Note: the PDK is modified. The flow below ran on IHP SG13G2 with a modified .lib file, in which the cells' delays, pin capacitances and power were randomly rescaled. The results are therefore not those of the original IHP SG13G2. The other PDK files (.lef, .gds, wire RC) are unchanged.

[src/rtl/fp_accum_pkg.sv]
// fp_accum_pkg: shared widths, FSM states and IEEE-754 single field helpers.
package fp_accum_pkg;
   localparam int DATA_WIDTH = 32;
   localparam int CNT_WIDTH = 16;
   localparam logic [7:0] EXP_MAX = 8'hFF;
   typedef enum logic [2:0] {IDLE, ALIGN, ADD, NORM, OUT} state_t;
   function automatic logic [23:0] mant(input logic [31:0] x);
      return x[30:23] == 8'd0 ? 24'd0 : {1'b1, x[22:0]};
   endfunction
   function automatic logic [30:0] mag(input logic [31:0] x);
      return x[30:23] == 8'd0 ? 31'd0 : x[30:0];
   endfunction
endpackage

[src/rtl/fp_accum_if.sv]
// fp_accum_if: product input stream and sum output stream of the accumulator.
interface fp_accum_if #(
   parameter int DATA_WIDTH = fp_accum_pkg::DATA_WIDTH,
   parameter int CNT_WIDTH = fp_accum_pkg::CNT_WIDTH
);
   logic prod_valid;
   logic prod_ready;
   logic [DATA_WIDTH-1:0] prod_data;
   logic prod_last;
   logic acc_valid;
   logic acc_ready;
   logic [DATA_WIDTH-1:0] acc_data;
   logic [CNT_WIDTH-1:0] acc_count;
   modport master (output prod_valid, prod_data, prod_last, acc_ready,
                   input prod_ready, acc_valid, acc_data, acc_count);
   modport slave (input prod_valid, prod_data, prod_last, acc_ready,
                  output prod_ready, acc_valid, acc_data, acc_count);
endinterface

[src/rtl/fp_accum_detect_pos_first_one.sv]
// detect_pos_first_one: index of the most significant set bit, with a found flag.
module detect_pos_first_one #(
   parameter int D_WIDTH = 25
) (
   input logic [D_WIDTH-1:0] data,
   output logic [$clog2(D_WIDTH)-1:0] pos,
   output logic found
);
   always_comb begin
      pos = '0;
      found = 1'b0;
      for (int i = 0; i < D_WIDTH; i++)
         if (data[i]) begin
            pos = i[$clog2(D_WIDTH)-1:0];
            found = 1'b1;
         end
   end
endmodule

[src/rtl/fp_accum.sv]
// fp_accum: streaming IEEE-754 single accumulator; align/add/normalize over
// three cycles per element, emits the truncated sum and count on the last element.
module fp_accum
   import fp_accum_pkg::*;
(
   input logic clk,
   input logic rst,
   fp_accum_if.slave bus
);
   state_t state, nxt;
   logic [31:0] sum, op, a, b, norm;
   logic [CNT_WIDTH-1:0] count;
   logic last_q, inf_q, isg_q, sa_q, sb_q, swap, xfer, done, found;
   logic [7:0] ea_q, diff;
   logic [23:0] ma_q, mb_q, mb_al;
   logic [24:0] res_q;
   logic [22:0] shl, f_n;
   logic [4:0] pos, sh;
   logic signed [9:0] e_n;
   assign xfer = bus.prod_valid && bus.prod_ready;
   assign done = bus.acc_valid && bus.acc_ready;
   // A is always the larger magnitude so the subtraction never goes negative
   assign swap = mag(op) > mag(sum);
   assign a = swap ? op : sum;
   assign b = swap ? sum : op;
   assign diff = a[30:23] - b[30:23];
   assign mb_al = diff > 8'd25 ? 24'd0 : mant(b) >> diff;
   detect_pos_first_one #(.D_WIDTH(25)) u_lod (.data(res_q), .pos(pos), .found(found));
   assign sh = 5'd23 - pos;
   assign shl = 23'(res_q << sh);
   assign f_n = res_q[24] ? res_q[23:1] : shl;
   assign e_n = res_q[24] ? $signed({2'b00, ea_q}) + 10'sd1
                          : $signed({2'b00, ea_q}) - $signed({5'd0, sh});
   assign norm = inf_q ? {isg_q, EXP_MAX, 23'd0}
               : (!found || e_n < 10'sd1) ? 32'd0
               : e_n > 10'sd254 ? {sa_q, EXP_MAX, 23'd0}
               : {sa_q, e_n[7:0], f_n};
   always_comb begin
      nxt = state;
      bus.prod_ready = 1'b0;
      bus.acc_valid = 1'b0;
      case (state)
         IDLE: begin
            bus.prod_ready = 1'b1;
            if (bus.prod_valid) nxt = ALIGN;
         end
         ALIGN: nxt = ADD;
         ADD: nxt = NORM;
         NORM: if (last_q) nxt = OUT; else nxt = IDLE;
         OUT: begin
            bus.acc_valid = 1'b1;
            if (bus.acc_ready) nxt = IDLE;
         end
         default: nxt = IDLE;
      endcase
   end
   always_ff @(posedge clk or posedge rst)
      if (rst) begin
         state <= IDLE;
         sum <= '0;
         op <= '0;
         count <= '0;
         last_q <= 1'b0;
         inf_q <= 1'b0;
         isg_q <= 1'b0;
         sa_q <= 1'b0;
         sb_q <= 1'b0;
         ea_q <= '0;
         ma_q <= '0;
         mb_q <= '0;
         res_q <= '0;
         bus.acc_data <= '0;
         bus.acc_count <= '0;
      end else begin
         state <= nxt;
         if (xfer) begin
            op <= bus.prod_data;
            last_q <= bus.prod_last;
            count <= count + 1'b1;
         end
         if (state == ALIGN) begin
            inf_q <= sum[30:23] == EXP_MAX || op[30:23] == EXP_MAX;
            isg_q <= sum[30:23] == EXP_MAX ? sum[31] : op[31];
            sa_q <= a[31];
            sb_q <= b[31];
            ea_q <= a[30:23];
            ma_q <= mant(a);
            mb_q <= mb_al;
         end
         if (state == ADD)
            res_q <= sa_q == sb_q ? {1'b0, ma_q} + {1'b0, mb_q} : {1'b0, ma_q} - {1'b0, mb_q};
         if (state == NORM) begin
            sum <= norm;
            if (last_q) begin
               bus.acc_data <= norm;
               bus.acc_count <= count;
            end
         end
         if (done) begin
            sum <= '0;
            count <= '0;
         end
      end
endmodule

[src/flat_wrapper.sv]
// flat-port wrapper written by rule: the top's interface ports become plain ports
module fp_accum_flat import fp_accum_pkg::*;
  (clk, rst, bus_prod_valid, bus_prod_data, bus_prod_last, bus_acc_ready, bus_prod_ready, bus_acc_valid, bus_acc_data, bus_acc_count);
  fp_accum_if bus_i ();
  input logic clk;
  input logic rst;
  input wire logic [$bits(bus_i.prod_valid)-1:0] bus_prod_valid;
  input wire logic [$bits(bus_i.prod_data)-1:0] bus_prod_data;
  input wire logic [$bits(bus_i.prod_last)-1:0] bus_prod_last;
  input wire logic [$bits(bus_i.acc_ready)-1:0] bus_acc_ready;
  output wire logic [$bits(bus_i.prod_ready)-1:0] bus_prod_ready;
  output wire logic [$bits(bus_i.acc_valid)-1:0] bus_acc_valid;
  output wire logic [$bits(bus_i.acc_data)-1:0] bus_acc_data;
  output wire logic [$bits(bus_i.acc_count)-1:0] bus_acc_count;
  assign bus_i.prod_valid = bus_prod_valid;
  assign bus_i.prod_data = bus_prod_data;
  assign bus_i.prod_last = bus_prod_last;
  assign bus_i.acc_ready = bus_acc_ready;
  assign bus_prod_ready = bus_i.prod_ready;
  assign bus_acc_valid = bus_i.acc_valid;
  assign bus_acc_data = bus_i.acc_data;
  assign bus_acc_count = bus_i.acc_count;
  fp_accum u_core (.clk(clk), .rst(rst), .bus(bus_i));
endmodule
[config.mk]
export PLATFORM = ihp-sg13g2
export DESIGN_NAME = fp_accum_flat
export DESIGN_NICKNAME = d
export VERILOG_FILES = /design/src/rtl/fp_accum_pkg.sv /design/src/rtl/fp_accum_if.sv /design/src/rtl/fp_accum_detect_pos_first_one.sv /design/src/rtl/fp_accum.sv /design/src/flat_wrapper.sv
export SDC_FILE = /design/constraint.sdc
export NUM_CORES = 1
export LEC_CHECK = 0
export BUFFER_PORTS_ARGS = -buffer_cell sg13g2_buf_4
export CORE_MARGIN = 20
export CORE_UTILIZATION = 31
export DETAILED_ROUTE_END_ITERATION = 8
export HOLD_SLACK_MARGIN = 0.08
export LIB_FILES = /design/modified/sg13g2_stdcell_typ_1p20V_25C.lib
export PLACE_DENSITY = 0.53
export SKIP_CTS_REPAIR_TIMING = 1
export SLEW_MARGIN = 20
export SYNTH_ARGS = -nofsm -noshare
export SYNTH_HDL_FRONTEND = slang
export SYNTH_HIERARCHICAL = 1
export SYNTH_SLANG_ARGS = --single-unit
[constraint.sdc]
create_clock -name clk -period 2.25 [get_ports clk]
set_input_delay 0 -clock clk [delete_from_list [all_inputs] [get_ports clk]]
set_output_delay 0 -clock clk [all_outputs]
set_load 0.05 [all_outputs]
[ihp-sg13g2_excerpts/config.mk]
# Excerpt of ihp-sg13g2/config.mk
# A value set with ?= is a default, which the design's own settings replace.
export DONT_USE_CELLS += \
sg13g2_lgcp_1 \
sg13g2_sighold \
sg13g2_slgcp_1 \
sg13g2_dfrbp_2
export IO_PLACER_V ?= Metal2
export IO_PLACER_H ?= Metal3
export MIN_ROUTING_LAYER    ?= Metal2
export MAX_ROUTING_LAYER    ?= Metal5
[ihp-sg13g2_excerpts/tech.lef]
# Excerpt of ihp-sg13g2/lef/sg13g2_tech.lef
LAYER Metal2
  TYPE ROUTING ;
  DIRECTION VERTICAL ;
  PITCH 0.48 ;
  WIDTH 0.20 ;
END Metal2
LAYER Metal3
  TYPE ROUTING ;
  DIRECTION HORIZONTAL ;
  PITCH 0.42 ;
  WIDTH 0.20 ;
END Metal3
LAYER Metal4
  TYPE ROUTING ;
  DIRECTION VERTICAL ;
  PITCH 0.48 ;
  WIDTH 0.20 ;
END Metal4
LAYER Metal5
  TYPE ROUTING ;
  DIRECTION HORIZONTAL ;
  PITCH 0.42 ;
  WIDTH 0.20 ;
END Metal5
# Excerpt of ihp-sg13g2/lef/sg13g2_stdcell.lef
SITE CoreSite
  CLASS CORE ;
  SIZE 0.48 BY 3.78 ;
END CoreSite
[ihp-sg13g2_excerpts/setRC.tcl]
# Excerpt of ihp-sg13g2/setRC.tcl
# Resistance in kohm and capacitance in pF, per um of wire. Final timing uses extracted values instead.
set_layer_rc -layer Metal2 -resistance 2.53519E-03 -capacitance 1.69121E-04
set_layer_rc -layer Metal3 -resistance 1.54329E-03 -capacitance 1.82832E-04
set_layer_rc -layer Metal4 -resistance 6.31424E-04 -capacitance 1.66454E-04
set_layer_rc -layer Metal5 -resistance 6.84051E-04 -capacitance 8.57431E-05
set_wire_rc -signal -resistance 2.07259E-03 -capacitance 1.73072E-04
set_wire_rc -clock -resistance 2.48603E-03 -capacitance 1.44812E-04
[ihp-sg13g2_excerpts/modified/cells.lib]
/* modified .lib: these are not the original PDK's values */
/* An excerpt, not the whole library; the values are the modified ones that the flow read. Cells:
   for some kinds of gate, the type with the most total area after synthesis. It also covers part of
   the worst setup path after synthesis. Some of that path's arcs have their delay table, with only
   the index points near the path's slews and loads. Where several tables fit an arc's edges, the
   slowest sets its delay; tables that set no delay on this path are left out. Further tables are
   examples, with their first few index points only. Everything else is left out. */
/* /design/modified/sg13g2_stdcell_typ_1p20V_25C.lib (modified) */
library (sg13g2_stdcell_typ_1p20V_25C) {
  delay_model : table_lookup;
  capacitive_load_unit (1,pf);
  leakage_power_unit : "1pW";
  time_unit : "1ns";
  voltage_unit : "1V";
  nom_voltage : 1.2;
  power_lut_template (POWER_7x7ds1) {
    variable_1 : input_transition_time;
    variable_2 : total_output_net_capacitance;
  }
  lu_table_template (TIMING_DELAY_7x7ds1) {
    variable_1 : input_net_transition;
    variable_2 : total_output_net_capacitance;
  }
  power_lut_template (passive_POWER_7x1ds1) {
    variable_1 : input_transition_time;
  }
  cell (sg13g2_a21o_1) {
    area : 12.7008;
    pin (X) {
      direction : "output";
      function : "((A1*A2)+B1)";
      timing () {
        related_pin : "A2";
        timing_sense : positive_unate;
        timing_type : combinational;
        when : "!B1";
        cell_fall (TIMING_DELAY_7x7ds1) {
          index_1 ("0.0186, 0.0966, 0.174");
          index_2 ("0.001, 0.0234, 0.039");
          values ( \
            "0.0653594, 0.107271, 0.130788", \
            "0.0856726, 0.128012, 0.151489", \
            "0.0998094, 0.143044, 0.166713" \
          );
        }
      }
    }
    pin (A1) {
      direction : "input";
      capacitance : 0.00274476;
    }
    pin (A2) {
      direction : "input";
      capacitance : 0.00283541;
    }
    pin (B1) {
      direction : "input";
      capacitance : 0.00265795;
    }
  }
  cell (sg13g2_a21oi_1) {
    area : 9.072;
    cell_leakage_power : 108.753;
    pin (Y) {
      direction : "output";
      function : "!((A1*A2)+B1)";
    }
    pin (A1) {
      direction : "input";
      capacitance : 0.00304406;
    }
    pin (A2) {
      direction : "input";
      capacitance : 0.00307998;
    }
    pin (B1) {
      direction : "input";
      capacitance : 0.00290707;
    }
  }
  cell (sg13g2_and2_1) {
    area : 9.072;
    cell_leakage_power : 154.123;
    pin (X) {
      direction : "output";
      function : "(A*B)";
      timing () {
        related_pin : "B";
        timing_sense : positive_unate;
        timing_type : combinational;
        cell_rise (TIMING_DELAY_7x7ds1) {
          index_1 ("0.0186, 0.0966");
          index_2 ("0.001, 0.0234");
          values ( \
            "0.0559829, 0.110369", \
            "0.0804078, 0.135417" \
          );
        }
      }
    }
    pin (A) {
      direction : "input";
      capacitance : 0.0022883;
    }
    pin (B) {
      direction : "input";
      capacitance : 0.00228251;
    }
  }
  cell (sg13g2_buf_1) {
    area : 7.2576;
    cell_leakage_power : 112.523;
    pin (X) {
      direction : "output";
      function : "A";
    }
    pin (A) {
      direction : "input";
      capacitance : 0.00237656;
    }
  }
  cell (sg13g2_buf_2) {
    area : 9.072;
    pin (X) {
      direction : "output";
      function : "A";
      timing () {
        related_pin : "A";
        timing_sense : positive_unate;
        timing_type : combinational;
        cell_rise (TIMING_DELAY_7x7ds1) {
          index_1 ("0.0186, 0.0966");
          index_2 ("0.001, 0.0468, 0.078");
          values ( \
            "0.0347623, 0.0782452, 0.10538", \
            "0.0579752, 0.102128, 0.129233" \
          );
        }
      }
    }
    pin (A) {
      direction : "input";
      capacitance : 0.00275022;
    }
  }
  cell (sg13g2_dfrbpq_1) {
    area : 48.9888;
    cell_leakage_power : 566.673;
    pin (Q) {
      direction : "output";
      function : "IQ";
      timing () {
        related_pin : "CLK";
        timing_sense : non_unate;
        timing_type : rising_edge;
        cell_rise (TIMING_DELAY_7x7ds1) {
          index_1 ("0.0186, 0.0966");
          index_2 ("0.001, 0.0234");
          values ( \
            "0.0953503, 0.135149", \
            "0.118269, 0.158418" \
          );
        }
      }
    }
    pin (CLK) {
      direction : "input";
      capacitance : 0.00221574;
      internal_power () {
        rise_power (passive_POWER_7x1ds1) {
          index_1 ("0.0186, 0.0966");
          values ( \
            "0.0142504, 0.013752" \
          );
        }
      }
    }
    pin (D) {
      direction : "input";
      capacitance : 0.0011357;
    }
    pin (RESET_B) {
      direction : "input";
      capacitance : 0.00406933;
    }
    ff (IQ,IQN) {
      clear : "RESET_B'";
      clocked_on : "CLK";
      next_state : "D";
    }
  }
  cell (sg13g2_inv_1) {
    area : 5.4432;
    cell_leakage_power : 54.8128;
    pin (Y) {
      direction : "output";
      function : "!(A)";
      timing () {
        related_pin : "A";
        timing_sense : negative_unate;
        timing_type : combinational;
        cell_rise (TIMING_DELAY_7x7ds1) {
          index_1 ("0.0186, 0.0966, 0.174");
          index_2 ("0.001, 0.0234, 0.039");
          values ( \
            "0.0148066, 0.0611258, 0.0922586", \
            "0.02868, 0.0917129, 0.124086", \
            "0.0356107, 0.115942, 0.152091" \
          );
        }
      }
    }
    pin (A) {
      direction : "input";
      capacitance : 0.00243733;
    }
  }
  cell (sg13g2_mux2_1) {
    area : 18.144;
    cell_leakage_power : 150.267;
    pin (X) {
      direction : "output";
      function : "(!S*A0)+(S*A1)";
      timing () {
        related_pin : "A0";
        timing_sense : positive_unate;
        timing_type : combinational;
        cell_rise (TIMING_DELAY_7x7ds1) {
          index_1 ("0.0186, 0.0966");
          index_2 ("0.001, 0.0234");
          values ( \
            "0.0505456, 0.0957274", \
            "0.0732667, 0.118661" \
          );
        }
      }
      internal_power () {
        related_pin : "S";
        rise_power (POWER_7x7ds1) {
          index_1 ("0.0186, 0.0966, 0.174");
          index_2 ("0.001, 0.0234");
          values ( \
            "0.0104383, 0.010876", \
            "0.0103332, 0.0107487", \
            "0.0102974, 0.0106314" \
          );
        }
      }
    }
    pin (A0) {
      direction : "input";
      capacitance : 0.00233566;
    }
    pin (A1) {
      direction : "input";
      capacitance : 0.00242307;
    }
    pin (S) {
      direction : "input";
      capacitance : 0.00424226;
    }
  }
  cell (sg13g2_nand2_1) {
    area : 7.2576;
    cell_leakage_power : 82.8705;
    pin (Y) {
      direction : "output";
      function : "!(A*B)";
    }
    pin (A) {
      direction : "input";
      capacitance : 0.00288593;
    }
    pin (B) {
      direction : "input";
      capacitance : 0.00297812;
    }
  }
  cell (sg13g2_nand2b_1) {
    area : 9.072;
    pin (Y) {
      direction : "output";
      function : "!(!A_N*B)";
      timing () {
        related_pin : "A_N";
        timing_sense : positive_unate;
        timing_type : combinational;
        cell_fall (TIMING_DELAY_7x7ds1) {
          index_1 ("0.0186, 0.0966, 0.174");
          index_2 ("0.001, 0.0234, 0.039");
          values ( \
            "0.0551323, 0.139644, 0.196033", \
            "0.0834751, 0.168509, 0.225034", \
            "0.101059, 0.186354, 0.242881" \
          );
        }
      }
    }
    pin (A_N) {
      direction : "input";
      capacitance : 0.00224218;
    }
    pin (B) {
      direction : "input";
      capacitance : 0.00302537;
    }
  }
  cell (sg13g2_nor2_1) {
    area : 7.2576;
    cell_leakage_power : 57.2172;
    pin (Y) {
      direction : "output";
      function : "!(A+B)";
    }
    pin (A) {
      direction : "input";
      capacitance : 0.00237173;
    }
    pin (B) {
      direction : "input";
      capacitance : 0.00227687;
    }
  }
  cell (sg13g2_nor4_1) {
    area : 10.8864;
    pin (Y) {
      direction : "output";
      function : "!(A+B+C+D)";
      timing () {
        related_pin : "D";
        timing_sense : negative_unate;
        timing_type : combinational;
        cell_rise (TIMING_DELAY_7x7ds1) {
          index_1 ("0.0186, 0.0966");
          index_2 ("0.001, 0.0234, 0.039");
          values ( \
            "0.0513233, 0.245292, 0.377346", \
            "0.0689331, 0.263635, 0.396306" \
          );
        }
      }
    }
    pin (A) {
      direction : "input";
      capacitance : 0.00232966;
    }
    pin (B) {
      direction : "input";
      capacitance : 0.00234234;
    }
    pin (C) {
      direction : "input";
      capacitance : 0.00231842;
    }
    pin (D) {
      direction : "input";
      capacitance : 0.00220942;
    }
  }
  cell (sg13g2_o21ai_1) {
    area : 9.072;
    cell_leakage_power : 153.234;
    pin (Y) {
      direction : "output";
      function : "!((A1+A2)*B1)";
      timing () {
        related_pin : "A2";
        timing_sense : negative_unate;
        timing_type : combinational;
        cell_fall (TIMING_DELAY_7x7ds1) {
          index_1 ("0.0186, 0.0966");
          index_2 ("0.001, 0.0234");
          values ( \
            "0.0196612, 0.0668365", \
            "0.0312828, 0.0843705" \
          );
        }
      }
      internal_power () {
        related_pin : "B1";
        rise_power (POWER_7x7ds1) {
          index_1 ("0.0186, 0.0966, 0.174");
          index_2 ("0.001, 0.0234, 0.039");
          values ( \
            "0.00181245, 0.00236207, 0.00235391", \
            "0.00164831, 0.00210947, 0.00215118", \
            "0.001807, 0.00195466, 0.00210059" \
          );
        }
      }
    }
    pin (A1) {
      direction : "input";
      capacitance : 0.00333783;
    }
    pin (A2) {
      direction : "input";
      capacitance : 0.00330719;
    }
    pin (B1) {
      direction : "input";
      capacitance : 0.00317753;
    }
  }
  cell (sg13g2_or2_1) {
    area : 9.072;
    cell_leakage_power : 68.937;
    pin (X) {
      direction : "output";
      function : "(A+B)";
      timing () {
        related_pin : "A";
        timing_sense : positive_unate;
        timing_type : combinational;
        cell_rise (TIMING_DELAY_7x7ds1) {
          index_1 ("0.0186, 0.0966, 0.174");
          index_2 ("0.001, 0.0234, 0.039");
          values ( \
            "0.0512937, 0.11133, 0.150854", \
            "0.0851127, 0.145625, 0.185198", \
            "0.106922, 0.168226, 0.207761" \
          );
        }
      }
    }
    pin (A) {
      direction : "input";
      capacitance : 0.0025675;
    }
    pin (B) {
      direction : "input";
      capacitance : 0.002389;
    }
  }
  cell (sg13g2_xnor2_1) {
    area : 14.5152;
    cell_leakage_power : 159.709;
    pin (Y) {
      direction : "output";
      function : "!(A^B)";
      timing () {
        related_pin : "B";
        timing_sense : non_unate;
        timing_type : combinational;
        cell_fall (TIMING_DELAY_7x7ds1) {
          index_1 ("0.0186, 0.0966");
          index_2 ("0.001, 0.0234");
          values ( \
            "0.021694, 0.0712644", \
            "0.0351159, 0.0902548" \
          );
        }
      }
    }
    pin (A) {
      direction : "input";
      capacitance : 0.00612775;
    }
    pin (B) {
      direction : "input";
      capacitance : 0.00554626;
    }
  }
}
# results with the modified .lib
# ---- Word-level counts from Yosys, hierarchy flattened
# Cells that the tools add are included.
dict set report classes {
  n_shift 2
  n_reduce_logical 14
  add_sub_neg 7
  eq_ne 9
  n_lt_le_gt_ge 4
  mux 73
}
# op count
set ops {}
lappend ops {{32-bit 2-to-1 mux} 6}
lappend ops {{5-bit 2-to-1 mux} 23}
lappend ops {{31-bit 2-to-1 mux} 3}
lappend ops {{24-bit 2-to-1 mux} 3}
lappend ops {{8-bit logical NOT} 4}
lappend ops {{16-bit 2-to-1 mux} 2}
lappend ops {{31-bit greater-than comparator} 1}
lappend ops {{1-bit 2-to-1 mux} 29}
lappend ops {{24-bit by 24-bit adder with 25-bit output} 1}
lappend ops {{25-bit 2-to-1 mux} 1}
lappend ops {{25-bit by 5-bit left shift with 23-bit output} 1}
lappend ops {{24-bit by 24-bit subtractor with 25-bit output} 1}
lappend ops {{24-bit by 8-bit right shift with 24-bit output} 1}
lappend ops {{23-bit 2-to-1 mux} 1}
lappend ops {{16-bit by 1-bit adder with 16-bit output (second input constant)} 1}
lappend ops {{8-bit == test (second input constant)} 2}
lappend ops {{3-bit one-hot mux with 5 select lines} 1}
lappend ops {{10-bit by 9-bit greater-than comparator with 1-bit output (second input constant)} 1}
lappend ops {{10-bit by 2-bit < comparator with 1-bit output (second input constant)} 1}
lappend ops {{10-bit 2-to-1 mux} 1}
lappend ops {{8-bit by 1-bit adder with 9-bit output (second input constant)} 1}
lappend ops {{3-bit 2-to-1 mux} 3}
lappend ops {{8-bit by 5-bit subtractor with 9-bit output} 1}
lappend ops {{8-bit by 5-bit greater-than comparator with 1-bit output (second input constant)} 1}
lappend ops {{other kinds (13)} 19}
dict set report totals {
  inputBits 37
  word_cells 124
  output_inout_bits 50
  reg_bits 217
}

# ---- Logic depth before layout (Yosys ltp)
dict set report logic_depth {
  word_depth 33
  depth_mapped 27
  mapped_depth_nobuf 21
}

# ---- Hierarchy
# Netlist, hierarchy kept.
# mod cells_per_inst area_each_um2 instances seq_area_each_um2
set modules_own_cells {}
lappend modules_own_cells {fp_accum 1942 28715.7 1 10630.6}
lappend modules_own_cells {detect_pos_first_one 52 480.8 1 0.0}

# ---- Least setup slack after synthesis
# OpenSTA, ideal clock, no wires.
dict set report synth_path {
  kind {register -> register}
  startpoint {register u_core.res_q[2]}
  endpoint {register u_core.sum[20]}
  required_ns 2.179
  setup_ns 0.071
  n_path_buf 6
  arrival_time_ns 1.703
  period_less_slack_ns 1.774
  path_slack_ns 0.476
  path_stages_with_launch 28
  cell_sequence {dfrbpq_1 > nand2b_1 > a221oi_1 > nor4_1 > o21ai_1 > a21o_1 > buf_2 > nor2_1 > a21oi_1 > o21ai_1 > buf_2 > and2_1 > buf_1 > nand2b_1 > nand3_1 > or2_1 > o21ai_1 > xnor2_1 > nand4_1 > a21oi_1 > nand2b_1 > buf_2 > nor2_1 > buf_2 > nand2_1 > buf_2 > nor4_1 > nand2b_1}
}
dict set report synth_between {
  elab_chain_cells 32
  elab_cells_between_ends 60
}
# element line_no
set synth_rtl {}
lappend synth_rtl {{from (decl)} fp_accum.sv:16} ;# logic [24:0] res_q;
lappend synth_rtl {{from (signal assigned)} fp_accum.sv:91} ;# res_q <= sa_q == sb_q ? {1'b0, ma_q} + {1'b0, mb_q} : {1'b0, ma_q} - {1'b0, mb_q};
lappend synth_rtl {{5-bit 2-to-1 mux (*) (23 in series)} fp_accum_detect_pos_first_one.sv:13} ;# if (data[i]) begin
lappend synth_rtl {{named net u_core.pos[0]} fp_accum.sv:18} ;# logic [4:0] pos, sh;
lappend synth_rtl {{5-bit subtractor (*)} fp_accum.sv:29} ;# assign sh = 5'd23 - pos;
lappend synth_rtl {{8-bit by 5-bit subtractor with 9-bit output} fp_accum.sv:33} ;# : $signed({2'b00, ea_q}) - $signed({5'd0, sh});
lappend synth_rtl {{10-bit 2-to-1 mux} fp_accum.sv:32} ;# assign e_n = res_q[24] ? $signed({2'b00, ea_q}) + 10'sd1
lappend synth_rtl {{10-bit by 9-bit greater-than comparator with 1-bit output / 10-bit by 2-bit < comparator with 1-bit output (equally long branches)} {fp_accum.sv:36, fp_accum.sv:35}}
lappend synth_rtl {{31-bit 2-to-1 mux / 1-bit logical OR (equally long branches)} {fp_accum.sv:36, fp_accum.sv:35}}
lappend synth_rtl {{32-bit 2-to-1 mux (*)} fp_accum.sv:35} ;# : (!found || e_n < 10'sd1) ? 32'd0
lappend synth_rtl {{32-bit 2-to-1 mux (*)} fp_accum.sv:34} ;# assign norm = inf_q ? {isg_q, EXP_MAX, 23'd0}
lappend synth_rtl {{32-bit 2-to-1 mux (*)} fp_accum.sv:92} ;# if (state == NORM) begin
lappend synth_rtl {{32-bit 2-to-1 mux (*)} fp_accum.sv:99} ;# if (done) begin
lappend synth_rtl {{to (signal assigned)} fp_accum.sv:93} ;# sum <= norm;
lappend synth_rtl {{to (decl)} fp_accum.sv:11} ;# logic [31:0] sum, op, a, b, norm;
# Mark *: on every way through the listed nets, which the timed path passes. The rest lies on a longest branch. The select of a mux whose other input is x is not followed.
# A chain may end at the register's enable or synchronous reset.

# ---- Worst setup path in the final report
dict set report layout_path {
  startpoint {register u_core.op[25]}
  endpoint {register u_core.mb_q[9]}
}
dict set report layout_between {
  elab_chain_cells 8
  elab_cells_between_ends 11
}
# element line_no
set layout_rtl {}
lappend layout_rtl {{from (decl)} fp_accum.sv:11}
lappend layout_rtl {{from (signal assigned)} fp_accum.sv:77} ;# op <= bus.prod_data;
lappend layout_rtl {{parallel branches: the longest is 7 deep, another holds 31-bit greater-than comparator} --}
lappend layout_rtl {{24-bit 2-to-1 mux (*)} fp_accum.sv:27} ;# assign mb_al = diff > 8'd25 ? 24'd0 : mant(b) >> diff;
lappend layout_rtl {{to (signal assigned)} fp_accum.sv:88} ;# mb_q <= mb_al;
lappend layout_rtl {{to (decl)} fp_accum.sv:15} ;# logic [23:0] ma_q, mb_q, mb_al;
# Mark *: on every way between the ends.

# ---- The excerpt's cells in the synthesized netlist
# lib_cell count area_um2
set synth_cell_usage {}
lappend synth_cell_usage {dfrbpq_1 217 10630.6}
lappend synth_cell_usage {mux2_1 145 2630.9}
lappend synth_cell_usage {o21ai_1 221 2004.9}
lappend synth_cell_usage {nand2_1 224 1625.7}
lappend synth_cell_usage {buf_1 186 1349.9}
lappend synth_cell_usage {xnor2_1 74 1074.1}
lappend synth_cell_usage {a21oi_1 90 816.5}
lappend synth_cell_usage {nor2_1 105 762.0}
lappend synth_cell_usage {inv_1 111 604.2}
lappend synth_cell_usage {a21o_1 38 482.6}
lappend synth_cell_usage {nand2b_1 43 390.1}
lappend synth_cell_usage {buf_2 42 381.0}
lappend synth_cell_usage {nor4_1 28 304.8}
lappend synth_cell_usage {and2_1 33 299.4}
lappend synth_cell_usage {or2_1 27 244.9}
lappend synth_cell_usage {{types not in the excerpt (22)} 410 5594.8}
lappend synth_cell_usage {total 1994 29196.5}

# ---- Cell delays on the worst setup path before layout
# OpenSTA, ideal clock, no wires.
dict set report synth_launch {
  kind {register -> register}
  launch_clock_arrival_ns 0.0000
}
# lib_cell pins edge_in_out input_slew_ns load_cap_pF cell_delay_ns
set synth_path_arcs {}
lappend synth_path_arcs {dfrbpq_1 CLK->Q rise->rise 0.0000 0.0190 0.1217}
lappend synth_path_arcs {nand2b_1 A_N->Y rise->rise 0.0525 0.0030 0.0636}
lappend synth_path_arcs {a221oi_1 B1->Y rise->fall 0.0262 0.0021 0.0349}
lappend synth_path_arcs {nor4_1 D->Y fall->rise 0.0408 0.0035 0.0779}
lappend synth_path_arcs {o21ai_1 A2->Y rise->fall 0.0885 0.0028 0.0343}
lappend synth_path_arcs {a21o_1 A2->X fall->fall 0.0193 0.0027 0.0687}
lappend synth_path_arcs {buf_2 A->X fall->fall 0.0174 0.0322 0.0634}
lappend synth_path_arcs {nor2_1 B->Y fall->rise 0.0377 0.0066 0.0540}
lappend synth_path_arcs {a21oi_1 A2->Y rise->fall 0.0545 0.0060 0.0513}
lappend synth_path_arcs {o21ai_1 A2->Y fall->rise 0.0377 0.0028 0.0392}
lappend synth_path_arcs {buf_2 A->X rise->rise 0.0336 0.0211 0.0583}
lappend synth_path_arcs {and2_1 B->X rise->rise 0.0337 0.0024 0.0642}
lappend synth_path_arcs {{[4 not listed]} -- -- -- -- --}
lappend synth_path_arcs {o21ai_1 A2->Y fall->rise 0.0322 0.0056 0.0480}
lappend synth_path_arcs {xnor2_1 B->Y rise->fall 0.0468 0.0086 0.0440}
lappend synth_path_arcs {nand4_1 A->Y fall->rise 0.0372 0.0031 0.0349}
lappend synth_path_arcs {a21oi_1 A2->Y rise->fall 0.0334 0.0022 0.0354}
lappend synth_path_arcs {nand2b_1 A_N->Y fall->fall 0.0231 0.0027 0.0632}
lappend synth_path_arcs {buf_2 A->X fall->fall 0.0280 0.0266 0.0620}
lappend synth_path_arcs {nor2_1 B->Y fall->rise 0.0329 0.0028 0.0363}
lappend synth_path_arcs {buf_2 A->X rise->rise 0.0321 0.0249 0.0615}
lappend synth_path_arcs {nand2_1 B->Y rise->fall 0.0383 0.0106 0.0725}
lappend synth_path_arcs {buf_2 A->X fall->fall 0.0634 0.0251 0.0711}
lappend synth_path_arcs {nor4_1 A->Y fall->rise 0.0320 0.0023 0.0975}
lappend synth_path_arcs {nand2b_1 A_N->Y rise->rise 0.0754 0.0011 0.0676}
dict set report synth_path_end {
  arrival_time_ns 1.7032
  required_ns 2.1789
  path_slack_ns 0.4757
}

# results with the modified .lib
==> results by group <==
Outcome
  – Result of the run: complete, no violations

Synthesis
  – Area of the mapped netlist: 29200 um2
  – Synth Instances: 1994
  – Syn avg cell area: 14.64 um2
  – Leading cell types by total area after synthesis: dfrbpq_1 36%, mux2_1 9.0%, o21ai_1 6.9%, nand2_1 5.6%, buf_1 4.6%
  – Synthesized Nets: 2031
  – Count of yosys warnings during synthesis: 5
  – Number of different library cells in the post-synthesis netlist: 37
  – Proportion of synthesized chip area in sequential cells: 0.3641
  – Predominant post-synthesis flop cell: dfrbpq_1
  – Post-synthesis cell type with the largest combined area: dfrbpq_1
  – Share of Yosys cell area claimed by the top area cell type: 0.3641
  – FF+latch count, synth: 217

Routing
  – Final antenna-violating net count: 0
  – Number of vias in the routed layout: 14730
  – Post-detailed-routing wire length: 73160 um
  – Via density per instance: 6.891
  – Residual DRC count: 0
  – Avg WL per Cell: 34.23 um
  – First DRT Iteration DRCs: 859
  – Number of iterations in the first detailed-routing pass: 5

Finish
  – Fraction of layout cells with a size suffix above 1: 0.07487
  – NumNets Final: 2174
  – Area taken by flip-flops and latches: 10630 um2
  – Total area of multi-input combinational cells: 15810 um2
  – # fillers: 6042
  – Post-route core utilization: 0.3475
  – Area delta synth->final: 10.39%
  – # diodes: 0

STA
  – Total count of max-transition violations in the final report: 0
  – Hold Vio Cnt, Final: 0
  – Least-Margin Pin Slew: 0.3310 ns
  – Fin crit period: 2.094 ns
  – Final setup violation count: 0
  – Final Skew: 0.006493 ns
  – Headroom to the max-slew limit: 0.8680
  – Highest Clock Rate: 0.4775 GHz
  – Final worst-path cycle share: 0.9307
  – Max-fanout violation count: 0

Clock tree
  – H-Tree Level Count: 2
  – Clock tree from TritonCTS: built
  – Clock transition at the register clock pins on the worst setup and hold paths after CTS: 0.01 ns
  – Number of sinks on the clock net: 217
  – Cts bufs inserted: 33
  – Root buffer cell: buf_16
  – Max Buffers Root-to-Sink: 3
  – Later-pin clock latency in the skew report: 0.16 ns

Setup path
  – Register-to-register path setup slack: 0.16 ns
  – Worst Path Required: 2.33 ns
  – Category of the critical setup timing path: register to register
  – Worst Reg-to-Reg Cells: 17
  – Data arrival time of the critical path: 2.17 ns
  – Type of destination of the critical path: register
  – End point of the critical path: u_core/mb_q[9]
  – Maximum fanout along the worst path: 8
  – Worst flop-to-flop path startpoint: u_core/op[25]
  – Endpoint of the lowest-slack register-to-register path: u_core/mb_q[9]
  – Kind of start point of the critical path: register
  – Critical path startpoint: u_core/op[25]

GRT
  – Largest net degree at the start of global routing: 9
  – Overall global routing resource usage: 0.07598
  – Number of antenna violations at the first check in global routing: 0
  – First-pass GRT wire length: 107200 um
  – Overall overflow remaining after global route: 0
  – Vias in the first global route: 14630

Placement
  – RePlAce Congestion: 0.5059
  – HPWL after detailed placement: 59180 um
  – Count of buffers from port buffering: 86

Min path
  – Hold WC Path Type: register to register

Die
  – Row Count: 80
  – Number of I/O pins: 87
  – Starting density of the core: 0.3148
  – Tap cell instance count: 0
  – Height of the die: 346.9 um
  – Area of the die: 120300 um2
  – Horiz. Die Dim: 346.9 um
  – Placeable core area: 92750 um2

Flow run
  – Count of maximum capacitance violations: 0
-- kinds of logic (layout without fill, tap and decap cells) --
family / count (synthesis) / in the layout / synth area share
xor gates and xnor gates: 100 / 100 / 0.04972
and+or+nand+nor: 674 / 674 / 0.1987
DFF: 217 / 217 / 0.3641
buffers and inverters: 365 / 508 / 0.09539
muxes: 178 / 178 / 0.1326
AOI/OAI and AO/OA: 460 / 460 / 0.1596
-- metal layers --
layer	vias up	wire length, um	share of wire	global-route usage
Metal1	7329	-	-	-
Metal2	7015	37920	0.52	0.1835
Metal4	2	3446	0.047	0.007008
Metal3	380	31790	0.43	0.1204
Metal5	-	3	0.000041	0
-- area by class of cell --
type / count / share of cell area
timing repair buffer: 362 / 0.1129
inverter: 111 / 0.01874
sequential: 217 / 0.3298
clock buffer: 35 / 0.04807
multi-input combinational: 1412 / 0.4905
-- worst min-delay path by stage --
stage | start | end | slack (ns) | cells after the start
after floorplan | bus_prod_data[16] | u_core/op[16] | 0.06 | 2
after global placement | bus_prod_data[23] | u_core/op[23] | 0.10 | 3
after detailed placement | bus_prod_data[21] | u_core/op[21] | 0.10 | 3
after CTS | bus_prod_data[21] | u_core/op[21] | -0.1 | 3
after global routing | bus_prod_data[23] | u_core/op[23] | 0.14 | 4
final | u_core/bus.acc_count[6] | u_core/bus.acc_count[6] | 0.17 | 2
-- cells in the final DEF (no fill, tap or decap), drive strengths merged --
cell | netlist | routed
o21ai | 221 | 221
buf | 254 | 360
nor3 | 53 | 53
and4 | 5 | 5
and3 | 5 | 5
nor2 | 108 | 108
nand4 | 11 | 11
or2 | 27 | 27
a21o | 38 | 38
or3 | 9 | 9
inv | 111 | 111
and2 | 33 | 33
nand2b | 44 | 44
xor2 | 26 | 26
mux4 | 32 | 32
or4 | 5 | 5
mux2 | 146 | 146
dfrbpq | 217 | 217
nand2 | 228 | 228
a221oi | 37 | 37
a21oi | 94 | 94
nand3b | 6 | 6
a22oi | 70 | 70
nand3 | 71 | 71
xnor2 | 74 | 74
nor4 | 31 | 31
dlygate4sd3 | 0 | 37
nor2b | 38 | 38
-- cell usage after synthesis, types with 42 or more instances --
library cell	number
nand2_1	224
o21ai_1	221
dfrbpq_1	217
buf_1	186
mux2_1	145
inv_1	111
nor2_1	105
a21oi_1	90
xnor2_1	74
nand3_1	71
a22oi_1	70
nor3_1	49
nand2b_1	43
buf_2	42
-- worst max-delay path: stages (launching register included) --
cell	delay (ns)
dfrbpq_1	0.13
nor4_2	0.14
nand3b_1	0.20
nand2_2	0.09
a21o_1	0.06
nand4_1	0.12
o21ai_1	0.06
nand3_1	0.10
nor3_2	0.13
or2_1	0.10
mux2_2	0.07
nand3_1	0.13
a221oi_1	0.15
and4_1	0.15
o21ai_1	0.10
or2_2	0.18
buf_2	0.08
o21ai_1	0.04
-- sequential cells by signal, summed over array words and instances, names as in the netlist --
signal and flops:
u_core/count 16, u_core/inf_q 1, u_core/ma_q 24, u_core/sb_q 1, u_core/op 32, u_core/last_q 1, u_core/res_q 25, u_core/mb_q 24
u_core/state 3, u_core/isg_q 1, u_core/sum 32, u_core/ea_q 8, u_core/bus.acc_count 16, u_core/bus.acc_data 32, u_core/sa_q 1
-- metrics by stage --
step | area, um2 | hold slack [ns] | setup TNS (ns) | worst slack [ns] | std cells
finish | 32230 | 0.1707 | 0 | 0.1558 | 2137
global route | 32230 | 0.1423 | -0.06057 | -0.01172 | 2137
CTS | 31430 | -0.09546 | 0 | 0.03431 | 2080
detailed placement | 29890 | 0.1021 | 0 | 0.06173 | 2045
global placement | 29890 | 0.1014 | 0 | 0.1187 | 2045
floorplan | 29200 | 0.05779 | 0 | 0.1313 | 1994
Power is left out: the tool's default activity adds up to more than one toggle a clock period on the data nets, which glitch-free logic cannot reach.
